--- config.mk ---
export PLATFORM = asap7
export DESIGN_NAME = md_issue_ctrl
export DESIGN_NICKNAME = d
export VERILOG_FILES = /design/src/rtl/md_pkg.sv /design/src/rtl/md_busy_chk.sv /design/src/rtl/md_issue_ctrl.sv
export SDC_FILE = /design/constraint.sdc
export NUM_CORES = 1
export LEC_CHECK = 0
export ABC_AREA = 1
export BUFFER_PORTS_ARGS = -buffer_cell BUFx2_ASAP7_75t_R
export CORE_MARGIN = 0.5
export CORE_UTILIZATION = 35
export CORNER = BC
export CTS_BUF_LIST = BUFx8_ASAP7_75t_R
export CTS_CLUSTER_DIAMETER = 25
export DETAILED_ROUTE_END_ITERATION = 16
export PLACE_DENSITY = 0.9
export SLEW_MARGIN = 5
export SYNTH_ARGS = -nofsm -noshare
export SYNTH_HDL_FRONTEND = slang
export SYNTH_SLANG_ARGS = --single-unit
--- constraint.sdc ---
# times in ps, capacitances in fF
create_clock -name clk -period 640 [get_ports clk]
set_input_delay 192 -clock clk [delete_from_list [all_inputs] [get_ports clk]]
set_output_delay 192 -clock clk [all_outputs]
set_load 1 [all_outputs]
--- src/rtl/md_pkg.sv ---
// md_pkg: op codes, default latencies and FSM state shared by the md issue controller
package md_pkg;
  localparam int MUL_CYC_DEF = 5;
  localparam int DIV_CYC_DEF = 10;
  typedef enum logic [3:0] {
    OP_NONE  = 4'd0,
    OP_MULTU = 4'd1,
    OP_MULT  = 4'd2,
    OP_DIVU  = 4'd3,
    OP_DIV   = 4'd4,
    OP_MFHI  = 4'd5,
    OP_MFLO  = 4'd6,
    OP_MTHI  = 4'd7,
    OP_MTLO  = 4'd8
  } md_op_e;
  typedef enum logic {IDLE = 1'b0, BUSY = 1'b1} md_state_e;
endpackage

--- src/rtl/md_busy_chk.sv ---
// md_busy_chk: sticky flag raised when the FSM and the unit disagree about being busy
module md_busy_chk (
  input  logic clk,
  input  logic reset,
  input  logic in_busy,
  input  logic md_busy,
  input  logic md_start,
  output logic proto_err
);
  logic start_q, start_d, err_q, err_d;
  always_comb begin
    start_d = md_start;
    err_d = err_q | (in_busy & ~md_busy) | (~in_busy & md_busy & ~start_q);
  end
  always_ff @(posedge clk) begin
    start_q <= reset ? 1'b0 : start_d;
    err_q <= reset ? 1'b0 : err_d;
  end
  assign proto_err = err_q;
endmodule

--- src/rtl/md_issue_ctrl.sv ---
// md_issue_ctrl: issues mult/div/move ops to the HI/LO unit and stalls E while it is busy
module md_issue_ctrl
  import md_pkg::*;
#(
  parameter int MUL_CYC = MUL_CYC_DEF,
  parameter int DIV_CYC = DIV_CYC_DEF
) (
  input  logic        clk,
  input  logic        reset,
  input  logic        e_valid,
  input  logic        e_flush,
  input  logic [3:0]  e_op,
  input  logic [31:0] e_rs,
  input  logic [31:0] e_rt,
  input  logic        md_busy,
  input  logic [31:0] md_hi,
  input  logic [31:0] md_lo,
  output logic        md_start,
  output logic [4:0]  md_ctrl,
  output logic [31:0] md_a,
  output logic [31:0] md_b,
  output logic        stall,
  output logic [31:0] mf_data,
  output logic        proto_err
);
  md_state_e state_q, state_d;
  logic [3:0] cnt_q, cnt_d;
  logic md_cls, mul_div, issue;
  always_comb begin
    md_cls = e_op inside {[OP_MULTU:OP_MTLO]};
    mul_div = e_op inside {[OP_MULTU:OP_DIV]};
    stall = ~reset & e_valid & ~e_flush & md_cls & (state_q == BUSY);
    issue = ~reset & e_valid & ~e_flush & ~stall;
    md_start = issue & mul_div;
    md_ctrl = (issue & md_cls) ? {1'b0, e_op} : 5'd0;
    mf_data = ~issue ? 32'd0 : (e_op == OP_MFHI) ? md_hi : (e_op == OP_MFLO) ? md_lo : 32'd0;
    state_d = md_start ? BUSY : (state_q == BUSY && cnt_q == 4'd1) ? IDLE : state_q;
    cnt_d = md_start ? ((e_op <= OP_MULT) ? 4'(MUL_CYC) : 4'(DIV_CYC)) :
            (state_q == BUSY) ? cnt_q - 4'd1 : cnt_q;
  end
  always_ff @(posedge clk) begin
    if (reset) begin
      state_q <= IDLE;
      cnt_q <= 4'd0;
    end else begin
      state_q <= state_d;
      cnt_q <= cnt_d;
    end
  end
  assign md_a = e_rs;
  assign md_b = e_rt;
  md_busy_chk u_chk (
    .clk(clk),
    .reset(reset),
    .in_busy(state_q == BUSY),
    .md_busy(md_busy),
    .md_start(md_start),
    .proto_err(proto_err)
  );
endmodule

== After elaboration in Yosys (flattened, before gate mapping) ==
Cells that the tools add are included.
Operators by class
  reductions and logical operators: 5
  $lt $le $gt $ge: 4
  mux-type cells: 9
  add/sub/neg operators: 1
  bitwise logic cells: 18
  equality and inequality tests: 3
Operators by type and width (count)
  2-to-1 mux 32 bit: 3
  2-to-1 mux 4 bit: 4
  bitwise AND 1 bit: 10
  equality test 4 x 3 -> 1 bit (second input constant): 2
  NOT 1 bit: 6
  equality test 4 x 1 -> 1 bit (second input constant): 1
  >= comparator 4 x 1 -> 1 bit (second input constant): 1
  less-or-equal comparator 4 x 2 -> 1 bit (second input constant): 1
  less-or-equal comparator 4 x 3 -> 1 bit (second input constant): 1
  less-or-equal comparator 4 bit (second input constant): 1
  nonzero test 2 bit: 2
  subtractor 4 x 1 -> 4 bit (second input constant): 1
  logical AND 1 bit: 3
  2-to-1 mux 1 bit: 2
  bitwise OR 1 bit: 2
Word-level totals
  bits in registers: 7
  word-level logic and storage cells: 44
  input port bits: 137
  output and inout port bits: 104

== Depth between registers and ports, before layout ==
Gate-level depths: netlist of the first run.
  depth in word-level cells: 9
  gate-level depth with buffers: 8

== Hierarchy ==
From an unflattened synthesis of the first run, not the netlist that was laid out.
Second synthesis, totals
  cell total of the unflattened synthesis: 215
  area, all modules: 21.228 um^2
By module, submodules not included
  md_issue_ctrl: area an instance 19.945 um^2, instances 1, cells an instance 205
  md_busy_chk: area an instance 1.283 um^2, instances 1, cells an instance 10

== Least setup slack after synthesis of the first run ==
OpenSTA, ideal clock, no wires.
  path kind: input to output
  start point: input port e_op[2]
  end point: output port mf_data[0]
  slack: 148.5 ps
  stages on the path: 5
  data arrival time: 299.5 ps
  buffers on the path: 1
  data required time: 448.0 ps
  cell sequence: NOR3x2 -> XOR2x2 -> AOI21x1 -> BUFx2 -> AND2x2
Between the ends
  longest elaborated chain between the ends: 7
  elaborated cells on any way between the ends: 12
Ends and longest elaborated chain
  start: declaration: RTL line md_issue_ctrl.sv:12  | input logic [3:0] e_op,
  >= comparator 4 x 1 -> 1 bit or less-or-equal comparator 4 bit (tied branches): RTL line md_issue_ctrl.sv:30  | md_cls = e_op inside {[OP_MULTU:OP_MTLO]};
  logical AND 1 bit: RTL line md_issue_ctrl.sv:30
  bitwise AND 1 bit (2 in a row): RTL line md_issue_ctrl.sv:32  | stall = ~reset & e_valid & ~e_flush & md_cls & (state_q == BUSY);
  NOT 1 bit: RTL line md_issue_ctrl.sv:33  | issue = ~reset & e_valid & ~e_flush & ~stall;
  bitwise AND 1 bit: RTL line md_issue_ctrl.sv:33
  2-to-1 mux 32 bit (*): RTL line md_issue_ctrl.sv:36  | mf_data = ~issue ? 32'd0 : (e_op == OP_MFHI) ? md_hi : (e_op == OP_MFLO) ? md_lo : 32'd0;
  end: declaration: RTL line md_issue_ctrl.sv:23  | output logic [31:0] mf_data,
Mark *: on every way between the ends. The rest lies on a longest branch, timed or not.

== Final worst setup path of the first run ==
  start point: input port e_op[1]
  end point: output port mf_data[3]
Same word-level chain as after synthesis.

==> qor.yml, run 1 <==
clocking:
  cts_resized: 0
  cts_made_buffers: 3
  post-cts-setup-buffers: 0
  htreeDepth: 1
  cts_tree: "done"
  clkTransAtPathRegs_ps: 8
  clockBufferDepth: 2
  insertion_delay_ps: 32
  clock-sinks: 7
  holdBufCountCts: 0
  root_buffer: "BUFx8"
pwr:
  leakage_nw: 15.6
  swShare_pct: 27.0
  vdd_drop_max_mv: 0.807
  switchingPower_w: 0.0000201
  seq_power_share_pct: 25.1
  power_density_nw_per_um2: 2900
  p_clk_share_pct: 39.1
  p_int_w: 0.0000543
  power_w: 0.0000744
  combPwrFrac_pct: 35.8
critical_path:
  path_max_fanout: 27
  reg2reg_slack_ps: 429
  end_kind: "output pin"
  critical_path_class: "input pin to output pin"
  cp-start-kind: "input pin"
  crit_arrival_ps: 359
  worst-r2r-cell-count: 6
  slowest_stage: "BUFx3"
  cpLargestDelayFamily: "buffers and inverters"
  cpPeakStageDelay_ps: 35
  required_ps: 448
  cp_num_buf_inv: 3
  worstPathCellList: "BUFx2 > NOR3x2 > XOR2x2 > AOI21x1 > BUFx3 > AND2x2 > BUFx2"
  reg2reg_from: "state_q"
  path_common_cell: "BUFx2"
  reg2reg_to: "cnt_q[3]"
global_route:
  grt_usage_pct: 8.93
  grt_pass1_vias: 1912
  gr-total-overflow: 0
  grt_max_degree: 33
  grt_pass1_wl_um: 865
logic_synthesis:
  ys_top_cells_by_area: "BUFx2 26%, AO22x1 20%, AND2x2 14%, DFFHQNx1 9.9%, XOR2x2 4.7%"
  ys_types: 20
  synth_seq_area_share_pct: 9.87
  yosysTopAreaCellShare_pct: 26.4
  ys_ff_latch: 7
  netlist_instances: 210
  postSynthAreaPerCell_sq_um: 0.0985
  synth_top_cell_by_area: "BUFx2"
  syn-num-nets: 347
  syn-cell-area_sq_um: 20.7
  ys_warn_count: 1
min_path:
  holdPathStages: 2
  min_from: "u_chk.start_q"
  hold_end: "u_chk.proto_err"
  hold_path.class: "register to register"
layout:
  drive_gt1_share_pct: 62.2
  nets: 389
  fill_cells: 329
  antennaDiodeCount: 0
  syn2layout_area_growth_pct: 23.7
placed_design:
  hpwl_um: 475
  gp_congestion: 0.538
  port_buffers: 111
detailed_routing:
  drt-m2-wl_um: 165
  post-route-drc-count: 0
  via_count: 1910
  drt_iter0_drc: 25
  viasPerCell: 6.22
  drt.antenna.violating_nets: 0
  post_drt_wl_per_cell_um: 1.82
  routed-wl-m4_um: 74
  dr_wl_m3_um: 240
  drt_first_pass_iters: 2
  wl_um: 559
timing:
  setup_viol: 0
  timing.fmax_mhz: 1820
  rsz0062_at_grt: "no"
  fin_setup_tns_ps: 0
  min_period_over_period_pct: 86.0
  tightestPinTransition_ps: 121
  hold_viol: 0
  min_period_ps: 551
  maxSlewHeadroom_pct: 62.2
  fin_worst_skew_ps: 0.685
  drv_slew: 0
outcome:
  outcome: "finished, final reports clean"
floorplanning:
  core_area_sq_um: 57.6
  dieWidth_um: 8.69
  die_h_um: 8.69
  start_util_pct: 35.9
  fp-row-count: 28
  io-pin-count: 241
  die_area_sq_um: 75.5
job:
  cap_violations: 0
[worst register-to-register path, delay by kind of cell, from the launching register on]
family                 cells  stage delay [ps]
AO/OA/AOI/OAI              3               83
buffers and inverters      2               57
flip-flops                 1               55
AND/OR/NAND/NOR            1                8
[power by group through the flow]
stage	clock, W	combinational [W]	sequential [W]
floorplan	0	0.0000241	0.0000188
global placement	0	0.0000263	0.0000190
detailed placement	0	0.0000266	0.0000190
CTS	0.0000291	0.0000267	0.0000187
global route	0.0000298	0.0000278	0.0000187
finish	0.0000291	0.0000266	0.0000187
[area by class of cell]
| class | instances | area (sq um) | share of cell area (%) |
|---|---|---|---|
| inverters | 13 | 0.583 | 2.28 |
| clock inverters | 1 | 0.0437 | 0.171 |
| well taps | 56 | 1.63 | 6.38 |
| clock buffers | 3 | 0.525 | 2.05 |
| tie cells | 1 | 0.0437 | 0.171 |
| multi-input cells | 114 | 12.6 | 49.0 |
| flip-flops and latches | 7 | 2.04 | 7.97 |
| repair buffers | 112 | 8.18 | 31.9 |
[placed cells by master, fill, tap and decap left out, drive strengths merged]
cell    instances
AO21            3
BUF           115
NOR3            1
NAND3           1
AND2           32
TIELO           1
AND4            3
INV            14
OA21            1
NAND2          10
AOI21           6
DFFHQN          7
OAI21           3
OAI22           1
NOR2           10
AND3            4
AOI211          1
AO22           32
XOR2            6
[synthesized netlist by cell type]
cell type / number
AND2x2: 32
AND3x1: 4
AND4x1: 3
AO21x1: 3
AO22x1: 32
AOI211x1: 1
AOI21x1: 6
BUFx2: 75
DFFHQNx1: 7
INVx1: 12
INVx2: 1
NAND2x1: 10
NAND3x1: 1
NOR2x1: 10
NOR3x2: 1
OA21x2: 1
OAI21x1: 3
OAI22x1: 1
TIELOx1: 1
XOR2x2: 6
[sequential cells by signal, indices dropped and copies added, names as in the netlist]
| signal | flops |
|---|---|
| state_q | 1 |
| u_chk.start_q | 1 |
| cnt_q | 4 |
| u_chk.proto_err | 1 |
[layer usage]
metal  track usage (%)  vias to the layer above  share of wire [%]
M7                   0                        -                  0
M3                17.3                      165                 43
M6                3.66                        0                3.4
M4                3.52                      127                 13
M1                   -                      713                  -
M5                4.70                       42                 11
M2                16.1                      863                 30
[logic make-up (layout without fill, tap and decap cells)]
kind of cell	count (synthesis)	count (layout)	synth area share (%)
xor gates and xnor gates	6	6	4.65
buffers and inverters	88	129	29.2
other	1	1	0.211
DFF	7	7	9.87
AOI/OAI and AO/OA	47	47	28.7
and+or+nand+nor	61	61	27.3
[through the flow]
stage | instance area [sq um] | utilization (%) | cells | setup slack (ps) | hold slack, ps
6_report | 25.6 | 44.5 | 307 | 89.3 | 47.9
5_1_grt | 25.6 | 44.5 | 307 | 83.8 | 49.7
4_1_cts | 25.6 | 44.5 | 307 | 90.5 | 48.2
3_5_place_dp | 25.0 | 43.5 | 303 | 91.0 | 47.8
3_3_place_gp | 25.0 | 43.5 | 303 | 93.6 | 47.5
2_1_floorplan | 20.7 | - | 210 | 149 | 47.1
[how the worst max path moves through the flow]
stage	slack, ps	cells past startpoint	endpoint	from
finish	89	7	mf_data[3]	e_op[1]
floorplan	149	5	mf_data[0]	e_op[2]
global route	84	7	mf_data[3]	e_op[1]
detailed placement	91	7	mf_data[9]	e_op[1]
CTS	91	7	mf_data[9]	e_op[1]
global placement	94	7	mf_data[9]	e_op[1]
No activity file was read; power rests on OpenSTA's default activity.
==> inputs of run 2 (changes only) <==
Settings changed: CORE_UTILIZATION 35 to 33, PLACE_DENSITY 0.9 to 0.85.
Clock period 640 ps to 600 ps, I/O delays scaled along.
==> run 2 against run 1 <==
First-iteration DRC count shrank 24%. Worst setup slack got worse by 27 ps. Count of clock-buffer cells in the layout unchanged. Highest routed layer unchanged. Flip-flop and latch count stayed put. Critical endpoint is now md_ctrl[1]. Global-route usage decreased by 1.1 points. Power rose by 6.1%.
==> qor.yml, run 2 (same netlist as run 1, synthesis figures left out) <==
global_route:
  grt_pass1_vias: 1850  # -3.2%
  gr-total-overflow: 0  # unchanged
  grt_usage_pct: 7.87  # -1.1 points
  top_usage_layer: "M3"
  gr-usage-m2_pct: 13.5  # -2.7 points
  grt_pass1_wl_um: 798  # -7.7%
  grt_max_degree: 33  # unchanged
  grtUsagem4_pct: 3.89  # +0.37 points
  grt_use_m3_pct: 15.1  # -2.2 points
placed_design:
  hpwl_um: 451  # -4.9%
  post-place-cells: 305  # +0.66%
  port_buffers: 111  # unchanged
  gp_congestion: 0.502  # -6.7%
critical_path:
  required_ps: 420  # -28 ps
  crit_arrival_ps: 357  # about the same
  cp-start-kind: "input pin"
  path_max_fanout: 20  # -26%
  slowest_stage: "AOI21x1"
  cpPeakStageDelay_ps: 34  # -2 ps
  critical_path_cell_count: 8  # +1
  end_kind: "output pin"
  cpLargestDelayFamily: "buffers and inverters"
  worst-r2r-cell-count: 5  # -1
  cp_num_buf_inv: 3  # unchanged
  path_common_cell: "BUFx2"
  critical_path_class: "input pin to output pin"
  worstPathCellList: "BUFx2 > NOR3x2 > XOR2x2 > AOI21x1 > BUFx6f > NAND2x1 > NOR2x1 > BUFx2"
  reg2reg_slack_ps: 402  # -26 ps
detailed_routing:
  post-route-drc-count: 0  # unchanged
  viasPerCell: 6.26  # +0.55%
  post_drt_wl_per_cell_um: 1.74  # -4.4%
  wl_um: 538  # -3.8%
  drt.antenna.violating_nets: 0  # unchanged
  drt_first_pass_iters: 2  # unchanged
  via_count: 1933  # +1.2%
  drt_iter0_drc: 19  # -24%
layout:
  regArea_sq_um: 2.04  # unchanged
  largest-register: "cnt_q"
  layout_common_cells: "111 x BUFx2, 32 x AO22x1, 32 x AND2x2"
  layout_commonest_cell: "BUFx2"
  nets: 389  # unchanged
  largest_reg_flops: 4  # unchanged
  fill_cells: 326  # -0.91%
  antennaDiodeCount: 0  # unchanged
  multiInputGateArea_sq_um: 12.6  # unchanged
  syn2layout_area_growth_pct: 24.3
  instances_no_fill: 309  # +0.65%
  drive_gt1_share_pct: 62.2  # unchanged
outcome:
  outcome: "finished, final reports clean"
timing:
  min_period_over_period_pct: 89.6
  fin_worst_skew_ps: 0.645  # -0.0402 ps
  drv_slew: 0  # unchanged
  rsz0062_at_grt: "no"
  fin_setup_tns_ps: 0  # unchanged
  setup_viol: 0  # unchanged
  timing.fmax_mhz: 1860
  min_period_ps: 537
  maxSlewHeadroom_pct: 61.7  # -0.49 points
  tightestPinTransition_ps: 122  # +1.57 ps
  hold_viol: 0  # unchanged
  whs_ps: 48.4  # +0.516 ps
clocking:
  cts_made_buffers: 3  # unchanged
  htreeDepth: 1  # unchanged
  insertion_delay_ps: 31  # about the same
  holdBufCountCts: 0  # unchanged
  cts_resized: 0  # unchanged
  clkTransAtPathRegs_ps: 8  # about the same
  post-cts-setup-buffers: 0  # unchanged
  cts_tree: "done"
  clock-sinks: 7  # unchanged
  clockBufferDepth: 2  # unchanged
  root_buffer: "BUFx8"
floorplanning:
  die_h_um: 8.92  # +2.6%
  dieWidth_um: 8.92  # +2.6%
  die_area_sq_um: 79.5  # +5.3%
  start_util_pct: 33.7  # -2.2 points
  io-pin-count: 241  # unchanged
  fp-row-count: 29  # +3.6%
  core_area_sq_um: 61.3  # +6.5%
job:
  cap_violations: 0  # unchanged
pwr:
  power_density_nw_per_um2: 3070  # +5.6%
  vdd_drop_max_mv: 1.02  # +27%
  leakage_nw: 15.7  # +0.53%
min_path:
  holdPathStages: 2  # unchanged
  hold_path.class: "register to register"
run 2: path summary, 6_finish.rpt:
check | startpoint | end
max | e_op[1] | md_ctrl[1]
min | u_chk.start_q | u_chk.proto_err
max reg2reg | state_q | cnt_q[3]
min reg2reg | u_chk.start_q | u_chk.proto_err
run 2: cell type report:
type	instances	share of cell area (%)
timing repair buffer	112	32.0
clock inverter	1	0.170
sequential	7	7.94
inverter	13	2.27
multi-input combinational	114	48.8
clock buffer	3	2.04
tap	58	6.58
tie	1	0.170
run 2: stage by stage:
step	utilization [%]	total power, W	area [sq um]	worst slack, ps
2_1_floorplan	-	0.0000458	20.7	133
3_3_place_gp	41.0	0.0000483	25.2	65.9
3_5_place_dp	41.0	0.0000487	25.2	63.4
4_1_cts	42.0	0.0000790	25.7	63.8
5_1_grt	42.0	0.0000813	25.7	55.8
6_report	42.0	0.0000789	25.7	62.7
run 2: worst min-delay path: stages (launching register included):
cell and delay, ps:
DFFHQNx1 32, AND3x1 12, OA21x2 16
run 2: report_power, final:
group / internal [W] / total, W / switching, W
sequential: 0.0000190 / 0.0000199 / 0.000000938
clock: 0.0000229 / 0.0000305 / 0.00000759
combinational: 0.0000161 / 0.0000285 / 0.0000123
run 2: layer usage:
metal	vias up	routed length, um
M2	869	144
M5	48	55
M3	166	224
M7	-	0
M6	0	22
M4	137	90
M1	713	-
